**src/rtl/multicycle_pc_sequencer_if.sv**
```systemverilog
// Handshake and control bundle between the multi-cycle RV32I sequencer and its datapath/memories.
// The sequencer issues fetch/memory requests, so it takes the master side.
interface multicycle_pc_sequencer_if #(
    parameter int CNT_W = 32
);
    logic             instr_valid;
    logic [6:0]       opcode;
    logic             branch_taken;
    logic [1:0]       target_lsb;
    logic             dmem_ready;
    logic             pc_we;
    logic [1:0]       pc_sel;
    logic             ir_we;
    logic             imem_req;
    logic             dmem_req;
    logic             dmem_we;
    logic             rf_we;
    logic [2:0]       state;
    logic             trap;
    logic             halted;
    logic [CNT_W-1:0] retired;

    modport master (
        input  instr_valid, opcode, branch_taken, target_lsb, dmem_ready,
        output pc_we, pc_sel, ir_we, imem_req, dmem_req, dmem_we, rf_we,
        output state, trap, halted, retired
    );

    modport slave (
        output instr_valid, opcode, branch_taken, target_lsb, dmem_ready,
        input  pc_we, pc_sel, ir_we, imem_req, dmem_req, dmem_we, rf_we,
        input  state, trap, halted, retired
    );
endinterface

```
**src/rtl/multicycle_pc_sequencer.sv**
```systemverilog
// Control FSM of the multi-cycle RV32I core: sequences FETCH/DECODE/EXECUTE/MEM/WB,
// drives PC/IR/RF/DMEM strobes, counts retirements and traps on faults or timeouts.
module multicycle_pc_sequencer #(
    parameter int CNT_W       = 32,
    parameter int MEM_TIMEOUT = 16
) (
    input  logic                     clk,
    input  logic                     rst,
    multicycle_pc_sequencer_if.master bus
);
    localparam int WAIT_W = (MEM_TIMEOUT < 2) ? 1 : $clog2(MEM_TIMEOUT + 1);
    localparam logic [WAIT_W-1:0] WAIT_LAST = WAIT_W'(MEM_TIMEOUT - 1);

    localparam logic [6:0] OP_LOAD   = 7'b0000011;
    localparam logic [6:0] OP_STORE  = 7'b0100011;
    localparam logic [6:0] OP_BRANCH = 7'b1100011;
    localparam logic [6:0] OP_JAL    = 7'b1101111;
    localparam logic [6:0] OP_JALR   = 7'b1100111;
    localparam logic [6:0] OP_OP     = 7'b0110011;
    localparam logic [6:0] OP_OPIMM  = 7'b0010011;
    localparam logic [6:0] OP_LUI    = 7'b0110111;
    localparam logic [6:0] OP_AUIPC  = 7'b0010111;
    localparam logic [6:0] OP_SYSTEM = 7'b1110011;

    typedef enum logic [2:0] {
        S_FETCH   = 3'd0,
        S_DECODE  = 3'd1,
        S_EXECUTE = 3'd2,
        S_MEM     = 3'd3,
        S_WB      = 3'd4,
        S_HALT    = 3'd5,
        S_TRAP    = 3'd6,
        S_BAD     = 3'd7
    } state_e;

    state_e            state_r;
    logic [WAIT_W-1:0] wait_cnt_r;
    logic [CNT_W-1:0]  retired_r;

    logic       pc_we_s;
    logic [1:0] pc_sel_s;
    logic       ir_we_s;
    logic       imem_req_s;
    logic       dmem_req_s;
    logic       dmem_we_s;
    logic       rf_we_s;
    logic       misaligned_s;

    function automatic logic is_legal(input logic [6:0] op);
        case (op)
            OP_LOAD, OP_STORE, OP_BRANCH, OP_JAL, OP_JALR,
            OP_OP, OP_OPIMM, OP_LUI, OP_AUIPC, OP_SYSTEM: return 1'b1;
            default:                                      return 1'b0;
        endcase
    endfunction

    assign misaligned_s = (bus.target_lsb != 2'b00);

    // Strobe decode from current state and same-cycle handshakes; held quiet during reset
    always_comb begin
        pc_we_s    = 1'b0;
        pc_sel_s   = 2'd0;
        ir_we_s    = 1'b0;
        imem_req_s = 1'b0;
        dmem_req_s = 1'b0;
        dmem_we_s  = 1'b0;
        rf_we_s    = 1'b0;
        if (rst) begin
            case (state_r)
                S_FETCH: begin
                    imem_req_s = 1'b1;
                    ir_we_s    = bus.instr_valid;
                end
                S_EXECUTE: begin
                    case (bus.opcode)
                        OP_BRANCH: begin
                            if (!bus.branch_taken) begin
                                pc_we_s = 1'b1;
                            end else if (!misaligned_s) begin
                                pc_we_s  = 1'b1;
                                pc_sel_s = 2'd1;
                            end else begin
                                pc_we_s = 1'b0;
                            end
                        end
                        OP_JAL, OP_JALR: begin
                            if (!misaligned_s) begin
                                pc_we_s  = 1'b1;
                                rf_we_s  = 1'b1;
                                pc_sel_s = (bus.opcode == OP_JAL) ? 2'd1 : 2'd2;
                            end else begin
                                pc_we_s = 1'b0;
                            end
                        end
                        default: pc_we_s = 1'b0;
                    endcase
                end
                S_MEM: begin
                    dmem_req_s = 1'b1;
                    dmem_we_s  = (bus.opcode == OP_STORE);
                    if (bus.dmem_ready && (bus.opcode == OP_STORE)) begin
                        pc_we_s = 1'b1;
                    end else begin
                        pc_we_s = 1'b0;
                    end
                end
                S_WB: begin
                    rf_we_s = 1'b1;
                    pc_we_s = 1'b1;
                end
                default: pc_we_s = 1'b0;
            endcase
        end else begin
            pc_we_s = 1'b0;
        end
    end

    // State, handshake wait counter and retirement counter
    always_ff @(posedge clk or negedge rst) begin
        if (!rst) begin
            state_r    <= S_FETCH;
            wait_cnt_r <= WAIT_W'(0);
            retired_r  <= CNT_W'(0);
        end else begin
            wait_cnt_r <= WAIT_W'(0);
            if (pc_we_s) begin
                retired_r <= retired_r + CNT_W'(1);
            end
            case (state_r)
                S_FETCH: begin
                    if (bus.instr_valid) begin
                        state_r <= S_DECODE;
                    end else if (wait_cnt_r == WAIT_LAST) begin
                        state_r <= S_TRAP;
                    end else begin
                        wait_cnt_r <= wait_cnt_r + WAIT_W'(1);
                    end
                end
                S_DECODE: begin
                    if (!is_legal(bus.opcode)) begin
                        state_r <= S_TRAP;
                    end else if (bus.opcode == OP_SYSTEM) begin
                        state_r <= S_HALT;
                    end else begin
                        state_r <= S_EXECUTE;
                    end
                end
                S_EXECUTE: begin
                    case (bus.opcode)
                        OP_BRANCH:                        state_r <= (bus.branch_taken && misaligned_s) ? S_TRAP : S_FETCH;
                        OP_JAL, OP_JALR:                  state_r <= misaligned_s ? S_TRAP : S_FETCH;
                        OP_LOAD, OP_STORE:                state_r <= S_MEM;
                        OP_OP, OP_OPIMM, OP_LUI, OP_AUIPC: state_r <= S_WB;
                        default:                          state_r <= S_TRAP;
                    endcase
                end
                S_MEM: begin
                    // A response in the final allowed cycle still completes the access
                    if (bus.dmem_ready) begin
                        state_r <= (bus.opcode == OP_STORE) ? S_FETCH : S_WB;
                    end else if (wait_cnt_r == WAIT_LAST) begin
                        state_r <= S_TRAP;
                    end else begin
                        wait_cnt_r <= wait_cnt_r + WAIT_W'(1);
                    end
                end
                S_WB:    state_r <= S_FETCH;
                S_HALT:  state_r <= S_HALT;
                S_TRAP:  state_r <= S_TRAP;
                default: state_r <= S_TRAP;
            endcase
        end
    end

    assign bus.pc_we    = pc_we_s;
    assign bus.pc_sel   = pc_sel_s;
    assign bus.ir_we    = ir_we_s;
    assign bus.imem_req = imem_req_s;
    assign bus.dmem_req = dmem_req_s;
    assign bus.dmem_we  = dmem_we_s;
    assign bus.rf_we    = rf_we_s;
    assign bus.state    = state_r;
    assign bus.trap     = (state_r == S_TRAP);
    assign bus.halted   = (state_r == S_HALT);
    assign bus.retired  = retired_r;
endmodule

```
**src/flat_wrapper.sv**
```systemverilog
// flat-port wrapper written by rule: the top's interface ports become plain ports
module multicycle_pc_sequencer_flat 
#(
    parameter int CNT_W       = 32,
    parameter int MEM_TIMEOUT = 16
)
  (clk, rst, bus_instr_valid, bus_opcode, bus_branch_taken, bus_target_lsb, bus_dmem_ready, bus_pc_we, bus_pc_sel, bus_ir_we, bus_imem_req, bus_dmem_req, bus_dmem_we, bus_rf_we, bus_state, bus_trap, bus_halted, bus_retired);
  multicycle_pc_sequencer_if #(.CNT_W(CNT_W)) bus_i ();
  input  logic clk;
  input  logic rst;
  input wire logic [$bits(bus_i.instr_valid)-1:0] bus_instr_valid;
  input wire logic [$bits(bus_i.opcode)-1:0] bus_opcode;
  input wire logic [$bits(bus_i.branch_taken)-1:0] bus_branch_taken;
  input wire logic [$bits(bus_i.target_lsb)-1:0] bus_target_lsb;
  input wire logic [$bits(bus_i.dmem_ready)-1:0] bus_dmem_ready;
  output wire logic [$bits(bus_i.pc_we)-1:0] bus_pc_we;
  output wire logic [$bits(bus_i.pc_sel)-1:0] bus_pc_sel;
  output wire logic [$bits(bus_i.ir_we)-1:0] bus_ir_we;
  output wire logic [$bits(bus_i.imem_req)-1:0] bus_imem_req;
  output wire logic [$bits(bus_i.dmem_req)-1:0] bus_dmem_req;
  output wire logic [$bits(bus_i.dmem_we)-1:0] bus_dmem_we;
  output wire logic [$bits(bus_i.rf_we)-1:0] bus_rf_we;
  output wire logic [$bits(bus_i.state)-1:0] bus_state;
  output wire logic [$bits(bus_i.trap)-1:0] bus_trap;
  output wire logic [$bits(bus_i.halted)-1:0] bus_halted;
  output wire logic [$bits(bus_i.retired)-1:0] bus_retired;
  assign bus_i.instr_valid = bus_instr_valid;
  assign bus_i.opcode = bus_opcode;
  assign bus_i.branch_taken = bus_branch_taken;
  assign bus_i.target_lsb = bus_target_lsb;
  assign bus_i.dmem_ready = bus_dmem_ready;
  assign bus_pc_we = bus_i.pc_we;
  assign bus_pc_sel = bus_i.pc_sel;
  assign bus_ir_we = bus_i.ir_we;
  assign bus_imem_req = bus_i.imem_req;
  assign bus_dmem_req = bus_i.dmem_req;
  assign bus_dmem_we = bus_i.dmem_we;
  assign bus_rf_we = bus_i.rf_we;
  assign bus_state = bus_i.state;
  assign bus_trap = bus_i.trap;
  assign bus_halted = bus_i.halted;
  assign bus_retired = bus_i.retired;
  multicycle_pc_sequencer #(.CNT_W(CNT_W), .MEM_TIMEOUT(MEM_TIMEOUT)) u_core (.clk(clk), .rst(rst), .bus(bus_i));
endmodule
```
**config.mk**
```make
export PLATFORM = ihp-sg13g2
export DESIGN_NAME = multicycle_pc_sequencer_flat
export DESIGN_NICKNAME = d
export VERILOG_FILES = /design/src/rtl/multicycle_pc_sequencer_if.sv /design/src/rtl/multicycle_pc_sequencer.sv /design/src/flat_wrapper.sv
export SDC_FILE = /design/constraint.sdc
export NUM_CORES = 1
export LEC_CHECK = 0
export BUFFER_PORTS_ARGS = -buffer_cell sg13g2_buf_2
export CAP_MARGIN = 20
export CORE_UTILIZATION = 56
export DETAILED_ROUTE_END_ITERATION = 10
export PLACE_DENSITY = 0.93
export SYNTH_ARGS = -nofsm -noshare
export SYNTH_HDL_FRONTEND = slang
export SYNTH_SLANG_ARGS = --single-unit
```
**constraint.sdc**
```tcl
create_clock -name clk -period 1.5 [get_ports clk]
set_input_delay 0 -clock clk [delete_from_list [all_inputs] [get_ports clk]]
set_output_delay 0 -clock clk [all_outputs]
set_load 0.02 [all_outputs]
```
After elaboration in Yosys (flattened, before gate mapping)
Cells that the tools add are included.
W data, S select, Z words.
{ "word_totals": {"reg_bits": 40, "out_inout_bits": 45} }
{ "classes": {"addsub": 2, "n_eq_ne": 17, "mux": 40, "reduce_logical": 8} }
{ "op_table": {"columns": ["cell", "count"], "rows": [
  ["$add A32 B1 Y32 const B", 1],
  ["$eq A7 B7 Y1 const B", 4],
  ["$mux W3", 8],
  ["$eq A7 B6 Y1 const B", 3],
  ["$pmux W3 S6", 1],
  ["$mux W1", 17],
  ["$mux W5", 3],
  ["$eq A7 B5 Y1 const B", 2],
  ["$pmux W3 S4", 1],
  ["$mux W2", 5],
  ["$pmux W5 S2", 1],
  ["$reduce_or A10 Y1", 1],
  ["$eq A3 B3 Y1 const B", 3],
  ["$eq A7 B2 Y1 const B", 1],
  ["$eq A3 B2 Y1 const B", 2],
  ["$add A5 B1 Y5 const B", 1],
  ["$eq A5 B4 Y1 const B", 1],
  ["$pmux W1 S2", 2],
  ["$pmux W2 S2", 1],
  ["$reduce_or A2 Y1", 2],
  ["$reduce_or A4 Y1", 1],
  ["$eq A3 B1 Y1 const B", 1],
  ["$logic_not A3 Y1", 1],
  ["$pmux W1 S3", 1],
  ["other kinds (2)", 3]
]} }

Depth between registers and ports, before layout
{ "depth": {"word_depth": 6, "ltp_mapped": 8} }

Worst setup path after synthesis
Ideal clock, no wire load.
{ "synth_path": {"kind": "reg-to-reg", "from": "reg u_core.retired_r[12] (netlist: u_core.bus.retired[12])", "to": "reg u_core.retired_r[23] (netlist: u_core.bus.retired[23])", "setup_ns": 0.126, "arrival_time_ns": 1.031, "required_time_ns": 1.374, "slack_ns": 0.343, "path_stages_with_launch": 7, "n_path_buf": 1, "path_cell_list": "dfrbpq_1 -> nand4_1 -> nor3_2 -> buf_8 -> nand4_1 -> a21oi_2 -> xor2_1"} }
{ "synth_between": {"elab_chain_len": 1} }
{ "synth_lines": {"columns": ["element", "line_no", "source"], "rows": [
  ["start: declaration", "multicycle_pc_sequencer.sv:38", "logic [CNT_W-1:0] retired_r;"],
  ["start signal: assignment", "multicycle_pc_sequencer.sv:127", "retired_r <= retired_r + CNT_W'(1);"],
  ["$add A32 B1 Y32", "multicycle_pc_sequencer.sv:127", null]
]} }
Every way passes these cells.
A chain may end at the register's enable or synchronous reset.

Final worst setup path
{ "layout_path": {"from": "reg u_core.state_r[1] (netlist: u_core.bus.state[1])", "to": "out bus_pc_we"} }
{ "layout_between": {"elab_chain_len": 3, "elab_cells_between_ends": 5, "cone_classes": "eq/ne (3); mux (2)"} }
{ "layout_lines": {"columns": ["element", "line_no", "source"], "rows": [
  ["start: declaration", "multicycle_pc_sequencer.sv:36", "state_e state_r;"],
  ["start signal: assignment", "multicycle_pc_sequencer.sv:150", "OP_BRANCH: state_r <= (bus.branch_taken && misaligned_s) ? S_TRAP : S_FETCH;"],
  ["start signal: assignment", "multicycle_pc_sequencer.sv:151", "OP_JAL, OP_JALR: state_r <= misaligned_s ? S_TRAP : S_FETCH;"],
  ["start signal: assignment", "multicycle_pc_sequencer.sv:160", "state_r <= (bus.opcode == OP_STORE) ? S_FETCH : S_WB;"],
  ["$eq A3 B3 Y1 or $eq A3 B2 Y1 (tied branches)", "multicycle_pc_sequencer.sv:69", "case (state_r)"],
  ["$pmux W1 S3 *", "multicycle_pc_sequencer.sv:69", null],
  ["$mux W1 *", "multicycle_pc_sequencer.sv:68", "if (rst) begin"],
  ["end: declaration", "flat_wrapper.sv:16", "output wire logic [$bits(bus_i.pc_we)-1:0] bus_pc_we;"]
]} }
Mark *: on every way between the ends. The rest lies on a longest branch, timed or not.

==> reports/metrics.sh <==
RUN_STATUS='finished clean'
IO_BUFFER_COUNT=58
DIE_X_EXTENT_UM=125
SYNTH.YOSYS.WARNINGS=1
POST_ROUTE_CELLS_DRIVE_ABOVE_1_SHARE=0.323
SYN_TO_FINAL_GROWTH_PCT=14.1
DRTANTENNAVIOLNETS=0
POSTSYNTHNETCOUNT=285
VDD_DROP_MAX_mV=6.67
CP_DATA_REQUIRED_TIME_NS=1.50
DRT_DRC_VIOLATIONS_LEFT=0
CTS_INSERTED_BUFFERS=9
DIE_AREA_UM2=15700
FF2FF_PATH_DEPTH=7
WORSTPATHMAXFANOUT=7
TIMING.CRITICAL_PATH.FROM_TYPE='register'
FIRST_GLOBAL_VIAS=2244
PLACE.GP.CONGESTION=0.472
INITIAL_ANTENNA_VIOLATION_COUNT=0
CORE_REGION_AREA_UM2=7800
TIGHTEST_SLEW_NS=0.283
FLOORPLAN.DIE.HEIGHT_UM=125
TIMING.FINAL.MAX_SLEW_VIOLATIONS=0
CLOCK_PATH_BUFFERS=2
DRT-WIRELENGTH-PER-CELL_UM=25.5
TRITONCTS_NUM_SINKS=40
REGISTER_TO_REGISTER_PATH_SETUP_SLACK_NS=0.11
SYN_AREA_PER_CELL_UM2=16.8
MAXCAPVIOLCOUNT=0
WORSTPATHARRIVAL_NS=1.40
SYN-INSTANCE-COUNT=271
VIAS_PER_CELL=6.44
POWER_DENSITY_nW_PER_UM2=558
SYN_AREA_UM2=4550
MAX_SLEW_MARGIN=0.887
DRT_ITER0_DRC=125
FINALNETCOUNT=366
YS_FF_LATCH=40
DRV_FANOUT=0
SYNTH.DISTINCT_CELLS=31
FLOORPLAN.TAPCELLS=0
GRT_PASS1_WL_MM=14.2
HOLD_CLASS='in -> async'
ANTENNA_CELLS=0
ENDPOINT_KIND='output port'
MAXIMUM_CLOCK_RATE_GHz=0.715
CTS_TREE='done'
YS_SEQ_AREA_FRAC=0.431
POST-ROUTE-UTIL=0.665
CLKLATENCYLATEPIN_NS=0.23
TOTALNEGATIVESETUPSLACK_NS=0
TOTAL_POWER_W=0.00290
CTS.ROOT.BUFFER_CELL='sg13g2_buf_4'
FINAL_MIN_PERIOD_OVER_CLOCK_PERIOD=0.933
TIMING_WORST_SETUP_PATH_TYPE='reg -> out'
GLOBALROUTEOVERFLOWTOTAL=0
P_LEAK_nW=197
CRIT-REG2REG-LAUNCH='u_core.bus.state[1]'
WORST_CLK_SKEW_NS=0.00496
DETAILEDPLACEMENTHPWL_MM=7.05
GRT_USAGE=0.0802
CTS-HTREE-LEVELS=3
DOMINANTREGCELLSYNTH='sg13g2_dfrbpq_1'
PATH_CLK_SLEW_NS=0.04
FINALHOLDVIOLATIONS=0
FIRSTDRTPASSITERS=4
GRT_START_MAX_NET_PINS=9
RSZ0062_AT_GRT='false'
PLACEMENTROWS=23
DESIGN.PORTCOUNT=59
WORSTREG2REGEND='u_core.bus.retired[14]'
WIRELENGTH_MM=8.94
INITIAL_CORE_UTIL=0.583
NUM_VIAS=2255
FIN_CRIT_NS=1.40
SETUP_VIOL=0
where the power goes:
part           internal (W)  switching [W]
Combinational      0.000272       0.000503
Clock              0.000220       0.000226
Sequential          0.00159      0.0000890
how the worst max path moves through the flow:
stage / to / cells past startpoint / slack [ns] / startpoint
after floorplan: u_core.bus.retired[23] / 6 / 0.34 / u_core.bus.retired[12]
after global placement: u_core.bus.retired[23] / 6 / 0.22 / u_core.bus.retired[12]
after detailed placement: u_core.bus.retired[18] / 6 / 0.14 / u_core.bus.retired[6]
after CTS: bus_pc_we / 7 / 0.08 / u_core.bus.state[1]
after global routing: u_core.bus.retired[23] / 6 / 0.02 / u_core.bus.retired[6]
final: bus_pc_we / 6 / 0.10 / u_core.bus.state[1]
layout make-up:
cell class | count | area (um2)
Timing Repair Buffer | 87 | 782
Multi-Input combinational cell | 204 | 2260
Sequential cell | 40 | 1960
Fill cell | 365 | 2610
Clock buffer | 9 | 131
Inverter | 10 | 54.4
repair_timing:
| item | CTS | global route |
|---|---|---|
| gates resized for setup | 0 | 2 |
| setup endpoints to repair | 0 | 3 |
| setup buffers | 0 | 3 |
| hold buffers | 0 | 0 |
routing by layer:
layer   vias to the layer above  global-route usage  wire, um
Metal1                     1141                   -         -
Metal2                     1015               0.210      4640
Metal3                       99               0.117      3690
Metal4                        0             0.00578       599
Metal5                        -                   0         0
kinds of logic after synthesis:
kind of cell | synth area share
buf+inv | 0.0718
xor+xnor | 0.112
flops | 0.431
compound gates | 0.140
simple gates | 0.246
cells in the final DEF, fill, tap and decap left out, drive strengths merged:
master | Yosys | routed
and2 | 15 | 15
nand2 | 16 | 16
and4 | 5 | 5
a221oi | 1 | 1
nand3 | 20 | 20
inv | 10 | 10
and3 | 6 | 6
dfrbpq | 40 | 40
xnor2 | 5 | 5
buf | 17 | 96
o21ai | 7 | 7
a22oi | 4 | 4
nor2b | 3 | 3
nand3b | 1 | 1
nand4 | 18 | 18
nor3 | 8 | 8
nor4 | 4 | 4
a21oi | 38 | 38
nand2b | 2 | 2
or2 | 1 | 1
a21o | 1 | 1
nor2 | 19 | 19
xor2 | 30 | 30
registers in the layout, summed over array words and instances (netlist names):
name and cells:
u_core.bus.state 3, u_core.bus.retired 32, u_core.wait_cnt_r 5
stage by stage:
stage | std cells | worst slack (ns) | cell area (um2) | hold WS [ns]
floorplan | 271 | 0.343 | 4550 | 0.0955
global placement | 338 | 0.222 | 5030 | 0.247
CTS | 347 | 0.0780 | 5160 | 0.0161
finish | 350 | 0.101 | 5190 | 0.0182
global route | 350 | 0.0195 | 5190 | 0.00498
detailed placement | 338 | 0.141 | 5030 | 0.251
cell usage after synthesis, drive strengths merged (7+ instances only):
cell     n  share of area
and2    15          0.030
a21oi   38           0.11
inv     10          0.012
dfrbpq  40           0.43
o21ai    7          0.014
nor2    19          0.031
nand4   18          0.043
buf     17          0.060
nor3     8          0.018
xor2    30          0.096
nand3   20          0.040
nand2   16          0.026
critical path, cell delays in order, from the launching register on:
cell             delay [ns]
sg13g2_dfrbpq_1        0.22
sg13g2_nor2b_2         0.13
sg13g2_and3_1          0.09
sg13g2_a22oi_1         0.23
sg13g2_buf_1           0.26
sg13g2_nand2_1         0.13
sg13g2_buf_2           0.12
Note: power is estimated with default switching activity, not from simulation.
